[config.mk]
export PLATFORM = asap7
export DESIGN_NAME = adder_arbiter
export DESIGN_NICKNAME = d
export VERILOG_FILES = /design/src/rtl/adder_arbiter_pkg.sv /design/src/rtl/adder_arbiter_rr_pick2.sv /design/src/rtl/adder_arbiter.sv
export SDC_FILE = /design/constraint.sdc
export NUM_CORES = 1
export LEC_CHECK = 0
export ABC_CLOCK_PERIOD_IN_PS = 185
export BUFFER_PORTS_ARGS = -buffer_cell BUFx4_ASAP7_75t_R
export CAP_MARGIN = 20
export CORE_MARGIN = 2
export CORE_UTILIZATION = 45
export CORNER = BC
export CTS_CLUSTER_DIAMETER = 10
export DETAILED_ROUTE_END_ITERATION = 8
export GPL_ROUTABILITY_DRIVEN = 1
export PLACE_DENSITY = 0.77
export SLEW_MARGIN = 20
export SYNTH_ARGS = -nofsm -noshare
export SYNTH_HDL_FRONTEND = slang
export SYNTH_SLANG_ARGS = --single-unit
[constraint.sdc]
# times in ps, capacitances in fF
create_clock -name clk -period 185 [get_ports clk]
set_input_delay 18.5 -clock clk [delete_from_list [all_inputs] [get_ports clk]]
set_output_delay 18.5 -clock clk [all_outputs]
set_load 0.5 [all_outputs]
[src/rtl/adder_arbiter_pkg.sv]
// Shared definitions for the two-port adder arbiter: state encoding,
// default sizing and a small helper for the round-robin pointer.
package adder_arbiter_pkg;

   localparam int ARB_WIDTH   = 8;
   localparam int ARB_TIMEOUT = 16;

   typedef enum logic [1:0] {
      ST_IDLE    = 2'd0,
      ST_BUSY    = 2'd1,
      ST_RELEASE = 2'd2
   } state_t;

   // After a requester is served, the other one becomes preferred.
   function automatic logic other_id(input logic id);
      return ~id;
   endfunction

endpackage

[src/rtl/adder_arbiter_rr_pick2.sv]
// Two-way round-robin selector. When both requesters are asking, the
// pointer decides; otherwise the single active requester wins.
module rr_pick2 (
   input  logic i_req0,
   input  logic i_req1,
   input  logic i_ptr,
   output logic o_grant_valid,
   output logic o_grant_id
);

   // Pure combinational pick; the caller registers the outcome.
   always_comb begin
      o_grant_valid = i_req0 | i_req1;
      if (i_req0 && i_req1) begin
         o_grant_id = i_ptr;
      end else begin
         o_grant_id = i_req1;
      end
   end

endmodule

[src/rtl/adder_arbiter.sv]
// Shares one adder between an ALU port (0) and an address-increment
// port (1). Round-robin grant, registered result, one-cycle done/err
// pulse to the owner, and a watchdog that aborts a hung adder.
//
// Adder handshake: add_en is a request held high with stable operands
// until add_ready is seen high on a rising edge (ready is only meaningful
// while add_en=1). After completion add_en stays low and the arbiter
// waits for add_ready to fall before it will arbitrate again.
module adder_arbiter
   import adder_arbiter_pkg::*;
#(
   parameter int WIDTH   = ARB_WIDTH,
   parameter int TIMEOUT = ARB_TIMEOUT,
   parameter int CW      = 5
) (
   input  logic             clk,
   input  logic             rst,
   input  logic             req0,
   input  logic [WIDTH-1:0] a0,
   input  logic [WIDTH-1:0] b0,
   input  logic             cin0,
   output logic             done0,
   output logic             err0,
   input  logic             req1,
   input  logic [WIDTH-1:0] a1,
   input  logic [WIDTH-1:0] b1,
   input  logic             cin1,
   output logic             done1,
   output logic             err1,
   output logic [WIDTH-1:0] result,
   output logic             cout,
   output logic             busy,
   output logic             add_en,
   output logic [WIDTH-1:0] add_a,
   output logic [WIDTH-1:0] add_b,
   output logic             add_cin,
   input  logic [WIDTH-1:0] add_out,
   input  logic             add_cout,
   input  logic             add_ready,
   output logic [1:0]       dbg_state
);

   // Last watchdog value before the operation is abandoned.
   localparam logic [CW-1:0] WD_LAST = CW'(TIMEOUT - 1);

   state_t           r_state;
   logic             r_owner;
   logic             r_ptr;
   logic [CW-1:0]    r_wd;
   logic             r_add_en;
   logic [WIDTH-1:0] r_add_a;
   logic [WIDTH-1:0] r_add_b;
   logic             r_add_cin;
   logic [WIDTH-1:0] r_result;
   logic             r_cout;
   logic             r_done0;
   logic             r_done1;
   logic             r_err0;
   logic             r_err1;

   logic             w_grant_valid;
   logic             w_grant_id;

   rr_pick2 u_pick (
      .i_req0        (req0),
      .i_req1        (req1),
      .i_ptr         (r_ptr),
      .o_grant_valid (w_grant_valid),
      .o_grant_id    (w_grant_id)
   );

   // Arbitration FSM, operand latch, watchdog and result/pulse registers.
   always_ff @(posedge clk) begin
      if (rst) begin
         r_state   <= ST_IDLE;
         r_owner   <= 1'b0;
         r_ptr     <= 1'b0;
         r_wd      <= '0;
         r_add_en  <= 1'b0;
         r_add_a   <= '0;
         r_add_b   <= '0;
         r_add_cin <= 1'b0;
         r_result  <= '0;
         r_cout    <= 1'b0;
         r_done0   <= 1'b0;
         r_done1   <= 1'b0;
         r_err0    <= 1'b0;
         r_err1    <= 1'b0;
      end else begin
         r_done0 <= 1'b0;
         r_done1 <= 1'b0;
         r_err0  <= 1'b0;
         r_err1  <= 1'b0;
         case (r_state)
            ST_IDLE: begin
               if (w_grant_valid) begin
                  r_owner   <= w_grant_id;
                  r_add_a   <= w_grant_id ? a1   : a0;
                  r_add_b   <= w_grant_id ? b1   : b0;
                  r_add_cin <= w_grant_id ? cin1 : cin0;
                  r_add_en  <= 1'b1;
                  r_wd      <= '0;
                  r_state   <= ST_BUSY;
               end
            end
            ST_BUSY: begin
               // Ready is checked first so it wins over a same-cycle timeout.
               if (add_ready) begin
                  r_result <= add_out;
                  r_cout   <= add_cout;
                  r_done0  <= ~r_owner;
                  r_done1  <= r_owner;
                  r_add_en <= 1'b0;
                  r_ptr    <= other_id(r_owner);
                  r_state  <= ST_RELEASE;
               end else if (r_wd == WD_LAST) begin
                  r_err0   <= ~r_owner;
                  r_err1   <= r_owner;
                  r_add_en <= 1'b0;
                  r_ptr    <= other_id(r_owner);
                  r_state  <= ST_RELEASE;
               end else begin
                  r_wd <= r_wd + CW'(1);
               end
            end
            ST_RELEASE: begin
               r_add_en <= 1'b0;
               if (!add_ready) begin
                  r_state <= ST_IDLE;
               end
            end
            default: begin
               r_add_en <= 1'b0;
               r_state  <= ST_IDLE;
            end
         endcase
      end
   end

   assign done0     = r_done0;
   assign done1     = r_done1;
   assign err0      = r_err0;
   assign err1      = r_err1;
   assign result    = r_result;
   assign cout      = r_cout;
   assign busy      = (r_state != ST_IDLE);
   assign add_en    = r_add_en;
   assign add_a     = r_add_a;
   assign add_b     = r_add_b;
   assign add_cin   = r_add_cin;
   assign dbg_state = r_state;

endmodule

# Word-level counts from Yosys, hierarchy flattened

Cells that the tools add are included.

Logic and storage cells: 60
Output and inout bits: 34
Input bits: 48
Register bits: 40

Bitwise logic cells: 5
Equality and inequality tests: 8
Multiplexer cells: 19
Reduce and logical (&&, ||, !) cells: 13
Add/sub/neg operators: 1

Operator list:

| kind                  | number |
|---|---|
| $mux W8               | 2 |
| $mux W5               | 3 |
| $pmux W5 S2           | 1 |
| $mux W2               | 4 |
| $reduce_and A2 Y1     | 4 |
| $mux W1               | 7 |
| $ne A2 B2 Y1 const B  | 3 |
| $pmux W2 S3           | 1 |
| $reduce_bool A2 Y1    | 3 |
| $add A5 B1 Y5 const B | 1 |
| $eq A5 B4 Y1 const B  | 1 |
| $not A1 Y1            | 4 |
| $reduce_and A4 Y1     | 1 |
| $reduce_or A4 Y1      | 1 |
| $ne A3 B3 Y1 const B  | 1 |
| $reduce_and A3 Y1     | 1 |
| $reduce_or A3 Y1      | 1 |
| $eq A2 B1 Y1 const B  | 1 |
| $eq A2 B2 Y1 const B  | 1 |
| $logic_not A2 Y1      | 1 |
| $ne A2 B1 Y1 const B  | 1 |
| $pmux W1 S2           | 1 |
| $logic_and A1 B1 Y1   | 1 |
| $or A1 B1 Y1          | 1 |

# Longest topological paths before layout

Gate-level depths: netlist of the first run.

Depth after elaboration: 4
Gate-level depth with buffers: 7
Mapped depth without buffers: 4

# Modules after synthesis

A second synthesis of the first run with hierarchy kept.

Cell total of the unflattened synthesis: 237
Area, all modules: 29.568 um^2

Modules (own cells, without submodules):

| module        | area an instance (um^2) | cells an instance | sequential area each (um^2) | instances |
|---|---|---|---|---|
| adder_arbiter | 29.306                  | 234               | 11.664                      | 1 |
| rr_pick2      | 0.262                   | 3                 | 0.000                       | 1 |

# Worst setup path after synthesis of the first run

OpenSTA, ideal clock, no wires.

Path type: reg-to-reg
Start: register r_state[1] (netlist: dbg_state[1])
End: register r_result[6] (netlist: result[6])
Arrival: 148.5 ps
Library setup time: 15.2 ps
Path buffers: 3
Cell stages (with the launch flop): 8
Clock period less this slack: 163.7 ps
Setup slack: 21.3 ps
Data required time: 169.8 ps
Path through: DFFHQNx1 -> BUFx6f -> INVx5 -> OR3x1 -> BUFx3 -> BUFx3 -> NAND2x1 -> OA211x2

Word-level cells in the longest chain between the ends: 2

Ends and longest elaborated chain:

| item                        | line                 | text |
|---|---|---|
| from (decl)                 | adder_arbiter.sv:46  | `state_t r_state;` |
| from (signal assigned)      | adder_arbiter.sv:75  | `r_state <= ST_IDLE;` |
| from (signal assigned)      | adder_arbiter.sv:103 | `r_state <= ST_BUSY;` |
| from (signal assigned)      | adder_arbiter.sv:115 | `r_state <= ST_RELEASE;` |
| $eq A2 B1 Y1                | adder_arbiter.sv:94  | `case (r_state)` |
| $reduce_and A2 Y1 (no line) | -                    |  |
| to (signal assigned)        | adder_arbiter.sv:109 | `r_result <= add_out;` |
| to (decl)                   | adder_arbiter.sv:54  | `logic [WIDTH-1:0] r_result;` |

Every way passes these cells.
A chain may end at the register's enable or synchronous reset.

# Worst setup path after layout of the first run

Start: register r_state[1] (netlist: dbg_state[1])
End: register r_result[2] (netlist: result[2])

The elaborated chain is that of the path after synthesis.

==> impl_metrics.prom, run 1 <==
# TYPE chip_impl_metric gauge
chip_impl_info{name="r2r_end",value="result[2]"} 1
chip_impl_metric{name="hold_viol",unit=""} 0
chip_impl_metric{name="syn-instance-count",unit=""} 239
chip_impl_metric{name="share_comb_of_total_power",unit="%"} 32.3
chip_impl_metric{name="port-buffer-count",unit=""} 81
chip_impl_info{name="cp-end-kind",value="register"} 1
chip_impl_metric{name="tritoncts.num_buffers",unit=""} 5
chip_impl_metric{name="worst-r2r-setup-slack",unit="ps"} 20
chip_impl_info{name="cts_root_buffer",value="BUFx2"} 1
chip_impl_metric{name="crit_buf_inv",unit=""} 3
chip_impl_metric{name="dpl_worst_slack",unit="ps"} 19.9
chip_impl_metric{name="grt_max_degree",unit=""} 20
chip_impl_metric{name="p_leak",unit="nW"} 25.1
chip_impl_metric{name="clock_latency",unit="ps"} 39
chip_impl_info{name="most_utilized_layer_in_the_global_route_result",value="M2"} 1
chip_impl_metric{name="hold_path_depth",unit=""} 3
chip_impl_metric{name="layout_worst_path_cycle_share",unit="%"} 89.4
chip_impl_metric{name="synth.distinct_cells",unit=""} 25
chip_impl_metric{name="fin_ws",unit="ps"} 19.6
chip_impl_info{name="worst_r2r_startpoint",value="dbg_state[1]"} 1
chip_impl_metric{name="die_area",unit="sq um"} 144
chip_impl_metric{name="finish.net_count",unit=""} 371
chip_impl_metric{name="synthesized_area_per_cell",unit="sq um"} 0.121
chip_impl_metric{name="finalClockSkew",unit="ps"} 2.88
chip_impl_info{name="timing.critical_path.max_delay_family",value="buffers and inverters"} 1
chip_impl_metric{name="critical_path_peak_fanout",unit=""} 18
chip_impl_info{name="critical_path.slowest_cell",value="DFFHQNx1"} 1
chip_impl_metric{name="grt_util_all_layers",unit="%"} 5.97
chip_impl_metric{name="sequential_cell_area",unit="sq um"} 11.7
chip_impl_metric{name="post_route_cells_drive_above_1_share",unit="%"} 49.4
chip_impl_metric{name="antenna_cells_inserted",unit=""} 0
chip_impl_metric{name="netSwitchingPower",unit="uW"} 219
chip_impl_metric{name="core.rowCount",unit=""} 29
chip_impl_metric{name="floorplan.initialDensity",unit="%"} 46.4
chip_impl_metric{name="num-fill-cells",unit=""} 349
chip_impl_metric{name="p_int",unit="uW"} 592
chip_impl_metric{name="ys_seq_area_share",unit="%"} 40.4
chip_impl_metric{name="vdd_ir_drop_max",unit="uV"} 4890
chip_impl_metric{name="first_global_vias",unit=""} 2195
chip_impl_info{name="holdCritPathClass",value="in2reg"} 1
chip_impl_info{name="unrepaired_setup_endpoints_after_global_routing",value="false"} 1
chip_impl_metric{name="time_the_worst_path_needs_with_i_o_delays_and_setup",unit="ps"} 165
chip_impl_info{name="hold_path.startpoint",value="rst"} 1
chip_impl_metric{name="floorplan.die.height",unit="microns"} 12.0
chip_impl_metric{name="layout_area_growth_over_synthesis",unit="%"} 36.3
chip_impl_info{name="timing.critical_path.cells",value="BUFx3 -> INVx5 -> OR3x1 -> BUFx3 -> NAND2x1 -> OA211x2"} 1
chip_impl_metric{name="highest_achievable_clock_rate",unit="GHz"} 6.05
chip_impl_metric{name="drcViolationCount",unit=""} 0
chip_impl_metric{name="hold-worst-slack",unit="ps"} 1.53
chip_impl_info{name="crit_path_start_kind",value="register"} 1
chip_impl_metric{name="switching_share",unit="%"} 27.0
chip_impl_metric{name="final_design_area_no_fill",unit="sq um"} 39.3
chip_impl_metric{name="grt_overflow",unit=""} 0
chip_impl_metric{name="grt.m3_usage",unit="%"} 9.86
chip_impl_info{name="worst-setup-path-type",value="reg2reg"} 1
chip_impl_metric{name="fp.dieW",unit="microns"} 12.0
chip_impl_metric{name="cp_slowest_stage_delay",unit="ps"} 41
chip_impl_metric{name="vias",unit=""} 2293
chip_impl_metric{name="report.final.slew_viol_count",unit=""} 0
chip_impl_metric{name="global_route_wire_length_before_repair",unit="microns"} 1140
chip_impl_metric{name="core-area",unit="sq um"} 62.2
chip_impl_metric{name="clkTransAtPathRegs",unit="ps"} 26
chip_impl_metric{name="avgViaCountPerCell",unit=""} 6.00
chip_impl_metric{name="hpwlAfterDp",unit="microns"} 575
chip_impl_metric{name="first_pass_iters",unit=""} 3
chip_impl_info{name="worstHoldEndpoint",value="err1"} 1
chip_impl_metric{name="number_of_antenna_violating_nets_in_the_routed_design",unit=""} 0
chip_impl_metric{name="cts.htree.levels",unit=""} 2
chip_impl_metric{name="placed_cell_area",unit="sq um"} 38.6
chip_impl_metric{name="finalWirelength",unit="microns"} 707
chip_impl_metric{name="fin_tns_setup",unit="ps"} 0
chip_impl_info{name="critPathMostFrequentCell",value="BUFx3"} 1
chip_impl_metric{name="ys_ff_latch",unit=""} 40
chip_impl_metric{name="multi_input_area",unit="sq um"} 13.9
chip_impl_metric{name="required",unit="ps"} 216
chip_impl_metric{name="ys_warn_count",unit=""} 1
chip_impl_metric{name="groute.layer.m2.usage",unit="%"} 13.7
chip_impl_metric{name="worst_endpoint_data_arrival_time",unit="ps"} 197
chip_impl_metric{name="routedWlPerCell",unit="microns"} 1.85
chip_impl_info{name="status",value="finished, final reports clean"} 1
chip_impl_info{name="tritoncts",value="built"} 1
chip_impl_metric{name="worst_pin_slew",unit="ps"} 93.9
chip_impl_metric{name="m4_grt_util",unit="%"} 3.48
chip_impl_metric{name="gpl.final_weighted_congestion",unit=""} 0.543
chip_impl_metric{name="max_cap_viol_count",unit=""} 0
chip_impl_metric{name="max_slew_margin",unit="%"} 70.7
chip_impl_metric{name="max-clock-path-buffers",unit=""} 2
chip_impl_metric{name="post_synth_instance_area",unit="sq um"} 28.9
chip_impl_metric{name="cts.sink_count",unit=""} 40
chip_impl_metric{name="ff2ff_path_depth",unit=""} 6
chip_impl_metric{name="seqPwrFrac",unit="%"} 46.4
chip_impl_metric{name="clockPowerShare",unit="%"} 21.3
chip_impl_metric{name="drt_first_iter_violations",unit=""} 39
chip_impl_metric{name="synth_fp_nets",unit=""} 287
chip_impl_metric{name="setup_violation_total_in_the_final_timing_report",unit=""} 0
chip_impl_metric{name="cellPowerDensity",unit="nW/um^2"} 20600
chip_impl_metric{name="top_level_ports",unit=""} 82
==> through the flow <==
step | instances | power (mW) | util, %
after floorplan | 239 | 0.550 | -
after global placement | 373 | 0.650 | 62.1
after detailed placement | 373 | 0.652 | 62.1
after CTS | 382 | 0.817 | 63.3
after global routing | 382 | 0.838 | 63.3
final | 382 | 0.811 | 63.3
==> area by class of cell <==
class / count / share of cell area, %
tap: 58 / 4.30
sequential: 40 / 29.7
inverter: 42 / 4.86
clock buffer: 7 / 1.52
timing repair buffer: 93 / 24.1
clock inverter: 1 / 0.185
multi-input combinational: 141 / 35.4
==> tightest hold or removal path: stages <==
cell,delay (ps)
BUFx4,16
NOR2x1,8
AND3x1,11
==> sequential cells by signal (all words and copies together), names as in the netlist <==
signal,count
add_a,8
add_b,8
result,8
r_wd,5
dbg_state,2
add_cin,1
add_en,1
cout,1
done0,1
done1,1
err0,1
err1,1
r_owner,1
r_ptr,1
==> placed cells by master, fill, tap and decap left out, types with 5 or more instances in the layout <==
cell / count
BUFx2: 6
INVx1: 40
NOR2x1: 8
OR3x1: 5
AND3x1: 25
NAND2x1: 10
BUFx4: 81
DFFHQNx1: 40
OA21x2: 5
OA211x2: 30
OR2x2: 17
BUFx3: 8
AO21x1: 21
==> routing by layer <==
metal	part of all wire, %	wire length (microns)
M7	0	0
M6	0	0
M5	5.7	40
M4	12	83
M3	39	279
M2	43	304
==> synth_stat cells <==
cell type / count / area share [%]
BUFx3: 4 / 1.2
OR4x1: 2 / 0.71
AO31x2: 1 / 0.81
NOR3x1: 1 / 0.56
AND4x1: 4 / 1.4
OAI22x1: 1 / 0.51
OR2x2: 17 / 5.2
AND2x2: 3 / 0.91
AO32x1: 2 / 0.81
NAND2x1: 10 / 3.0
BUFx6f: 2 / 1.0
NAND2x2: 1 / 0.51
INVx1: 40 / 6.1
NOR2x1: 8 / 2.4
DFFHQNx1: 40 / 40
INVx5: 1 / 0.35
OA21x2: 5 / 1.8
AND3x1: 25 / 7.6
INVx2: 1 / 0.20
AO21x1: 21 / 6.4
OA211x2: 30 / 12
OAI21x1: 4 / 1.6
AO22x1: 1 / 0.45
OR3x1: 5 / 1.5
BUFx2: 10 / 2.5
==> worst max-delay path by stage <==
stage	cells after the start	startpoint	to	slack (ps)
global placement	4	r_wd[2]	r_wd[0]	22
global route	6	dbg_state[1]	result[0]	14
detailed placement	4	r_wd[2]	r_ptr	20
finish	6	dbg_state[1]	result[2]	20
floorplan	7	dbg_state[1]	result[6]	21
CTS	6	dbg_state[1]	result[2]	22
==> kinds of logic after synthesis <==
kind of cell,count (synthesis),share of synthesized area (%)
AOI/OAI and AO/OA,65,24.4
buffers and inverters,58,11.4
DFF,40,40.4
and+or+nand+nor,76,23.8
==> power groups by stage <==
stage                     sequential [mW]  combinational, mW  clock (mW)
after floorplan                     0.388              0.162           0
after global routing                0.378              0.276       0.185
after CTS                           0.376              0.265       0.176
final                               0.376              0.262       0.173
after detailed placement            0.389              0.263           0
after global placement              0.389              0.261           0
==> repair_timing <==
action | in CTS | in global routing
hold buffers | 1 | 0
setup buffers | 0 | 0
resized for setup | 0 | 0
endpoints found under the hold margin | 2 | 0
Power figures use the tool's default switching activity.
==> run 2, diff against run 1 <==
ABC_AREA = 1   (was unset)
ABC_CLOCK_PERIOD_IN_PS = 140   (was 185)
PLACE_DENSITY = 0.79   (was 0.77)
SLEW_MARGIN = unset   (was 20)
clock period = 140 ps   (was 185 ps; I/O delays follow)
==> run 2 against run 1 <==
Against the previous run: the flow now finishes with violations (setup timing); hold slack gained 0.084 ps; worst setup slack lost 34 ps; global-route usage hardly changed; critical endpoint is now r_wd[3]; largest power group unchanged; combinational power increased by 53%; clock-buffer cell count unchanged; highest routed layer unchanged; synthesized cell count is 9.6% higher; clock skew rose by 0.24 ps; via count is 13% higher.
==> impl_metrics.prom, run 2 <==
# TYPE chip_impl_metric gauge
chip_impl_info{name="status",value="finished, violations left"} 1
chip_impl_info{name="violations",value="setup timing"} 1
chip_impl_metric{name="max_cap_viol_count",unit=""} 0
chip_impl_info{name="synthFlopType",value="DFFHQNx1"} 1
chip_impl_metric{name="time_the_worst_path_needs_with_i_o_delays_and_setup",unit="ps"} 154
chip_impl_metric{name="drt-m2-wl",unit="microns"} 250
chip_impl_metric{name="die_area",unit="sq um"} 149
chip_impl_metric{name="highest_achievable_clock_rate",unit="GHz"} 6.48
chip_impl_metric{name="seqPwrFrac",unit="%"} 40.3
chip_impl_metric{name="placed_cell_area",unit="sq um"} 41.9
chip_impl_metric{name="p_leak",unit="nW"} 30.0
chip_impl_metric{name="synth_fp_nets",unit=""} 310
chip_impl_info{name="layout_commonest_cell",value="BUFx4"} 1
chip_impl_metric{name="clockPowerShare",unit="%"} 27.7
chip_impl_metric{name="floorplan.die.height",unit="microns"} 12.2
chip_impl_metric{name="top_level_ports",unit=""} 82
chip_impl_metric{name="post_route_cells_drive_above_1_share",unit="%"} 52.0
chip_impl_metric{name="gpl.final_weighted_congestion",unit=""} 0.546
chip_impl_metric{name="vdd_ir_drop_max",unit="uV"} 6210
chip_impl_info{name="cp-end-kind",value="register"} 1
chip_impl_metric{name="finalClockSkew",unit="ps"} 3.12
chip_impl_metric{name="fp.dieW",unit="microns"} 12.2
chip_impl_metric{name="core-area",unit="sq um"} 63.4
chip_impl_metric{name="core.rowCount",unit=""} 29
chip_impl_info{name="cts_root_buffer",value="BUFx2"} 1
chip_impl_metric{name="hpwlAfterDp",unit="microns"} 572
chip_impl_info{name="netlist.top_cell.by_area",value="DFFHQNx1"} 1
chip_impl_metric{name="global_route_wire_length_before_repair",unit="microns"} 1170
chip_impl_metric{name="clock_latency",unit="ps"} 40
chip_impl_metric{name="ys_warn_count",unit=""} 1
chip_impl_metric{name="yosys.area.top_type_share",unit="%"} 38.5
chip_impl_info{name="unrepaired_setup_endpoints_after_global_routing",value="true"} 1
chip_impl_info{name="holdCritPathClass",value="in2reg"} 1
chip_impl_metric{name="share_comb_of_total_power",unit="%"} 32.0
chip_impl_metric{name="max_slew_margin",unit="%"} 75.8
chip_impl_info{name="worst-setup-path-type",value="reg2reg"} 1
chip_impl_metric{name="ys_ff_latch",unit=""} 40
chip_impl_metric{name="first_pass_iters",unit=""} 2
chip_impl_metric{name="p_int",unit="uW"} 914
chip_impl_metric{name="cellPowerDensity",unit="nW/um^2"} 26700
chip_impl_metric{name="report.final.slew_viol_count",unit=""} 0
chip_impl_metric{name="switching_share",unit="%"} 27.2
chip_impl_metric{name="floorplan.initialDensity",unit="%"} 47.8
chip_impl_metric{name="critical_path_peak_fanout",unit=""} 4
chip_impl_metric{name="vias",unit=""} 2582
chip_impl_metric{name="placed_cells",unit=""} 414
chip_impl_metric{name="grt.m3_usage",unit="%"} 11.3
chip_impl_metric{name="routed-wl-m3",unit="microns"} 347
chip_impl_metric{name="layout_worst_path_cycle_share",unit="%"} 110
chip_impl_metric{name="worst_pin_slew",unit="ps"} 77.6
chip_impl_metric{name="wl_m4",unit="microns"} 111
chip_impl_metric{name="finish.utilization",unit="%"} 74.1
chip_impl_info{name="post-synth-top-count-cell",value="INVx1"} 1
chip_impl_metric{name="hold-worst-slack",unit="ps"} 1.62
chip_impl_metric{name="asyncSetResetFlopFracSynth",unit="%"} 0
chip_impl_info{name="post_synth_most_frequent_cells",value="INVx1 (64), DFFHQNx1 (40), OA21x2 (36), NAND2x1 (30), AOI21x1 (27)"} 1
chip_impl_metric{name="max-clock-path-buffers",unit=""} 2
chip_impl_metric{name="syn-instance-count",unit=""} 262
chip_impl_info{name="critical_path.slowest_cell",value="DFFHQNx2"} 1
chip_impl_metric{name="grt_util_all_layers",unit="%"} 5.98
chip_impl_metric{name="fin_tns_setup",unit="ps"} -398
chip_impl_metric{name="drt_first_iter_violations",unit=""} 11
chip_impl_metric{name="layout_area_growth_over_synthesis",unit="%"} 55.1
chip_impl_metric{name="post-layout-total-power",unit="mW"} 1.26
chip_impl_metric{name="drcViolationCount",unit=""} 0
chip_impl_metric{name="cts.htree.levels",unit=""} 2
chip_impl_metric{name="port-buffer-count",unit=""} 81
chip_impl_metric{name="tritoncts.num_buffers",unit=""} 5
chip_impl_info{name="tritoncts",value="built"} 1
chip_impl_metric{name="final_cell_count_no_fill",unit=""} 464
chip_impl_metric{name="cts.sink_count",unit=""} 40
chip_impl_metric{name="synthesized_area_per_cell",unit="sq um"} 0.116
chip_impl_metric{name="grt_max_degree",unit=""} 26
chip_impl_info{name="crit_path_start_kind",value="register"} 1
chip_impl_metric{name="final_design_area_no_fill",unit="sq um"} 47.0
chip_impl_info{name="synth.area.top_cells",value="DFFHQNx1 (38%), OA21x2 (12%), AOI21x1 (10%), INVx1 (9.2%), NAND2x1 (8.7%)"} 1
chip_impl_metric{name="post_synth_instance_area",unit="sq um"} 30.3
chip_impl_info{name="mostFrequentLayoutCells",value="BUFx4 (79), INVx1 (61), DFFHQNx1 (37), BUFx2 (37), OA21x2 (36)"} 1
chip_impl_metric{name="hold_viol",unit=""} 0
chip_impl_metric{name="fin_ws",unit="ps"} -14.3
chip_impl_metric{name="synth.distinct_cells",unit=""} 21
chip_impl_metric{name="avgViaCountPerCell",unit=""} 5.56
chip_impl_metric{name="dpl_worst_slack",unit="ps"} -14.2
chip_impl_metric{name="cp_slowest_stage_delay",unit="ps"} 56
chip_impl_metric{name="clkTransAtPathRegs",unit="ps"} 29
chip_impl_metric{name="worst_endpoint_data_arrival_time",unit="ps"} 182
chip_impl_metric{name="netSwitchingPower",unit="uW"} 342
chip_impl_metric{name="setup_violation_total_in_the_final_timing_report",unit=""} 40
chip_impl_metric{name="finalWirelength",unit="microns"} 759
chip_impl_info{name="timing.critical_path.cells",value="BUFx3 -> NOR2x2 -> BUFx3 -> INVx2 -> AOI21x1 -> NAND2x1 -> AOI21x1"} 1
chip_impl_metric{name="m4_grt_util",unit="%"} 4.75
chip_impl_metric{name="routedWlPerCell",unit="microns"} 1.64
chip_impl_metric{name="ys_seq_area_share",unit="%"} 38.5
chip_impl_info{name="most_utilized_layer_in_the_global_route_result",value="M3"} 1
chip_impl_metric{name="first_global_vias",unit=""} 2450
chip_impl_metric{name="required",unit="ps"} 168
chip_impl_metric{name="antenna_cells_inserted",unit=""} 0
chip_impl_metric{name="grt_overflow",unit=""} 0
chip_impl_metric{name="number_of_antenna_violating_nets_in_the_routed_design",unit=""} 0
chip_impl_metric{name="groute.layer.m2.usage",unit="%"} 10.9
chip_impl_metric{name="finish.net_count",unit=""} 453
run 2: final timing paths:
check                                  start       end  slack, ps  cells after the start
worst max register to register  dbg_state[0]   r_wd[3]        -14                      7
worst min-delay path                   a0[3]  add_a[3]          2                      4
worst max-delay path            dbg_state[0]   r_wd[3]        -14                      7
worst min register to register        add_en    add_en         46                      3
run 2: cell families (layout without fill, tap and decap cells):
logic type | count (synthesis) | after routing | share of synthesized area [%]
and+or+nand+nor | 55 | 55 | 17.8
DFF | 40 | 40 | 38.5
AOI/OAI and AO/OA | 88 | 88 | 30.3
buffers and inverters | 78 | 222 | 12.8
xor gates and xnor gates | 1 | 1 | 0.529
run 2: worst max-delay path: cells and delay by family, from the launching register on:
family                 cells  cell delay, ps
and+or+nand+nor            2              19
DFF                        1              56
AOI/OAI and AO/OA          2              22
buffers and inverters      3              45
run 2: per-layer routing:
layer	up-vias	part of all wire, %
M1	1094	-
M4	44	15
M3	143	46
M5	0	6.5
M6	0	0
M7	-	0
M2	1301	33
run 2: power by group through the flow:
stage	Sequential, mW	Clock, mW	Combinational, mW
after CTS	0.506	0.350	0.387
after global placement	0.523	0	0.352
after detailed placement	0.524	0	0.354
final	0.507	0.348	0.402
after global routing	0.509	0.362	0.421
after floorplan	0.522	0	0.204
run 2: final cells by class:
type,instances,area (sq um)
Tap cell,58,1.69
Sequential cell,40,11.7
Timing Repair Buffer,148,14.3
Inverter,66,2.99
Fill cell,300,16.4
Clock buffer,7,1.04
Clock inverter,1,0.0729
Multi-Input combinational cell,144,15.2
run 2: timing repair:
| action | 4_1_cts | 5_1_grt |
|---|---|---|
| setup endpoints to repair | 39 | 42 |
| hold endpoints to repair | 17 | 15 |
| gates resized for setup | 13 | 6 |
| pin swaps | 14 | 6 |
| setup buffers | 4 | 5 |
| hold buffers | 17 | 15 |
| gates cloned | 2 | 0 |
==> run 3, diff against run 2 <==
ABC_CLOCK_PERIOD_IN_PS = 172   (was 140)
MAX_ROUTING_LAYER = M5   (was unset)
PLACE_DENSITY = 0.76   (was 0.79)
clock period = 172 ps   (was 140 ps; I/O delays follow)
==> run 3 against run 2 <==
Against the previous run: the run now ends clean; clock-buffer cell count is 1 lower; maximum frequency is 7.1% lower; die area stayed put; combinational power is 29% lower; hold slack better by 1.3 ps.
==> impl_metrics.prom, run 3 (same netlist as run 2, synthesis figures left out) <==
# TYPE chip_impl_metric gauge
chip_impl_info{name="status",value="finished, final reports clean"} 1
chip_impl_metric{name="worst_pin_slew",unit="ps"} 78.6
chip_impl_info{name="layout_commonest_cell",value="BUFx4"} 1
chip_impl_metric{name="grt_util_all_layers",unit="%"} 7.36
chip_impl_metric{name="max-clock-path-buffers",unit=""} 2
chip_impl_metric{name="hold_viol",unit=""} 0
chip_impl_metric{name="avgViaCountPerCell",unit=""} 5.56
chip_impl_info{name="worst_r2r_startpoint",value="dbg_state[0]"} 1
chip_impl_info{name="crit_path_start_kind",value="register"} 1
chip_impl_metric{name="vias",unit=""} 2387
chip_impl_metric{name="setup_violation_total_in_the_final_timing_report",unit=""} 0
chip_impl_metric{name="worst-r2r-setup-slack",unit="ps"} 6
chip_impl_metric{name="worst_endpoint_data_arrival_time",unit="ps"} 199
chip_impl_metric{name="hold-worst-slack",unit="ps"} 2.92
chip_impl_metric{name="cellPowerDensity",unit="nW/um^2"} 22300
chip_impl_info{name="cp-end-kind",value="register"} 1
chip_impl_metric{name="hpwlAfterDp",unit="microns"} 553
chip_impl_metric{name="placed_cell_area",unit="sq um"} 40.3
chip_impl_info{name="unrepaired_setup_endpoints_after_global_routing",value="false"} 1
chip_impl_metric{name="finalClockSkew",unit="ps"} 3.98
chip_impl_metric{name="top_level_ports",unit=""} 82
chip_impl_metric{name="max_cap_viol_count",unit=""} 0
chip_impl_metric{name="p_leak",unit="nW"} 25.9
chip_impl_metric{name="cts.repair_timing.setup_buffer_count",unit=""} 0
chip_impl_metric{name="floorplan.initialDensity",unit="%"} 47.8
chip_impl_metric{name="finish.net_count",unit=""} 418
chip_impl_metric{name="layout_area_growth_over_synthesis",unit="%"} 41.7
chip_impl_metric{name="die_area",unit="sq um"} 149
chip_impl_metric{name="time_the_worst_path_needs_with_i_o_delays_and_setup",unit="ps"} 166
chip_impl_metric{name="drt_first_iter_violations",unit=""} 40
chip_impl_metric{name="clkTransAtPathRegs",unit="ps"} 33
chip_impl_info{name="holdCritPathClass",value="in2reg"} 1
chip_impl_info{name="r2r_end",value="add_cin"} 1
chip_impl_metric{name="grt_max_degree",unit=""} 19
chip_impl_metric{name="placed_cells",unit=""} 399
chip_impl_metric{name="cts.htree.levels",unit=""} 2
chip_impl_metric{name="global_route_wire_length_before_repair",unit="microns"} 1090
chip_impl_metric{name="final_design_area_no_fill",unit="sq um"} 42.9
chip_impl_metric{name="port-buffer-count",unit=""} 81
chip_impl_info{name="tritoncts",value="built"} 1
chip_impl_metric{name="gpl.final_weighted_congestion",unit=""} 0.586
chip_impl_info{name="mostFrequentLayoutCells",value="BUFx4 (81), INVx1 (64), DFFHQNx1 (39)"} 1
chip_impl_info{name="hold_path.startpoint",value="add_out[4]"} 1
chip_impl_info{name="worst-setup-path-type",value="reg2reg"} 1
chip_impl_metric{name="highest_achievable_clock_rate",unit="GHz"} 6.02
chip_impl_metric{name="antenna_cells_inserted",unit=""} 0
chip_impl_metric{name="cts.sink_count",unit=""} 40
chip_impl_metric{name="post-layout-total-power",unit="uW"} 958
chip_impl_metric{name="first_pass_iters",unit=""} 4
chip_impl_metric{name="ff2ff_path_depth",unit=""} 7
chip_impl_metric{name="tritoncts.num_buffers",unit=""} 5
chip_impl_metric{name="fin_tns_setup",unit="ps"} 0
chip_impl_metric{name="clock_latency",unit="ps"} 41
chip_impl_metric{name="vdd_ir_drop_max",unit="uV"} 7150
chip_impl_metric{name="hold_path_depth",unit=""} 3
chip_impl_metric{name="grt_overflow",unit=""} 0
chip_impl_metric{name="drcViolationCount",unit=""} 0
chip_impl_metric{name="core-area",unit="sq um"} 63.4
chip_impl_metric{name="post_route_cells_drive_above_1_share",unit="%"} 44.7
chip_impl_metric{name="number_of_antenna_violating_nets_in_the_routed_design",unit=""} 0
chip_impl_metric{name="required",unit="ps"} 205
chip_impl_metric{name="max_slew_margin",unit="%"} 75.4
chip_impl_metric{name="layout_worst_path_cycle_share",unit="%"} 96.5
chip_impl_info{name="cts_root_buffer",value="BUFx2"} 1
chip_impl_metric{name="critical_path_peak_fanout",unit=""} 18
chip_impl_metric{name="first_global_vias",unit=""} 2401
chip_impl_info{name="worstHoldEndpoint",value="result[4]"} 1
chip_impl_metric{name="report.final.slew_viol_count",unit=""} 0
chip_impl_metric{name="routedWlPerCell",unit="microns"} 1.59
chip_impl_metric{name="core.rowCount",unit=""} 29
chip_impl_metric{name="finalWirelength",unit="microns"} 684
chip_impl_metric{name="final_cell_count_no_fill",unit=""} 429
chip_impl_metric{name="floorplan.die.height",unit="microns"} 12.2
chip_impl_metric{name="fp.dieW",unit="microns"} 12.2
[run 3: cell types whose count changed in the layout (fill, tap and decap cells not counted), moves of 3 or more]
cell | previous run | this run
BUFx3 | 25 | 7
INVx1 | 61 | 64
BUFx2 | 37 | 27
BUFx6f | 11 | 3
[run 3: worst max-delay path by stage]
| stage | from | to | slack [ps] | cells past startpoint |
|---|---|---|---|---|
| after detailed placement | dbg_state[1] | result[5] | 12 | 6 |
| after global routing | dbg_state[0] | add_b[0] | 2 | 7 |
| after global placement | dbg_state[1] | result[4] | 14 | 6 |
| after floorplan | r_wd[0] | r_wd[4] | 7 | 6 |
| final | dbg_state[0] | add_cin | 6 | 7 |
| after CTS | dbg_state[0] | add_cin | 3 | 7 |
[run 3: power by group]
group | switching (mW) | internal (mW)
registers | 0.0188 | 0.393
clock network | 0.134 | 0.126
logic | 0.122 | 0.163
[run 3: timing repair]
item                       in CTS  in global routing
hold buffers                   22                  0
hold endpoints to repair       17                  0
resized for setup               0                  1
setup endpoints to repair       0                  4
[run 3: area by class of cell]
cell class	instances	area, sq um
clock inverter	2	0.190
multi-input combinational	144	14.7
timing repair buffer	113	10.9
fill	354	20.5
clock buffer	6	0.802
inverter	66	2.92
sequential	40	11.7
tap	58	1.69
[run 3: critical path: stages, from the launching register on]
cell      delay, ps
DFFHQNx2         58
NAND2x2          12
NOR2x2           13
INVx2             9
BUFx6f           18
AO21x1           21
AOI21x1           9
BUFx2            14
[run 3: through the flow]
step	setup slack, ps	utilization (%)
after detailed placement	12.2	63.6
after global placement	14.0	63.6
final	6.01	67.7
after global routing	2.45	67.7
after floorplan	6.54	-
after CTS	3.35	67.7
[run 3: per-layer routing]
metal	wire length [microns]	GRT usage [%]	up-vias
M6	0	-	0
M2	242	10.7	1191
M7	0	-	-
M5	55	3.11	0
M4	90	4.17	45
M1	-	-	1025
M3	295	10.1	126
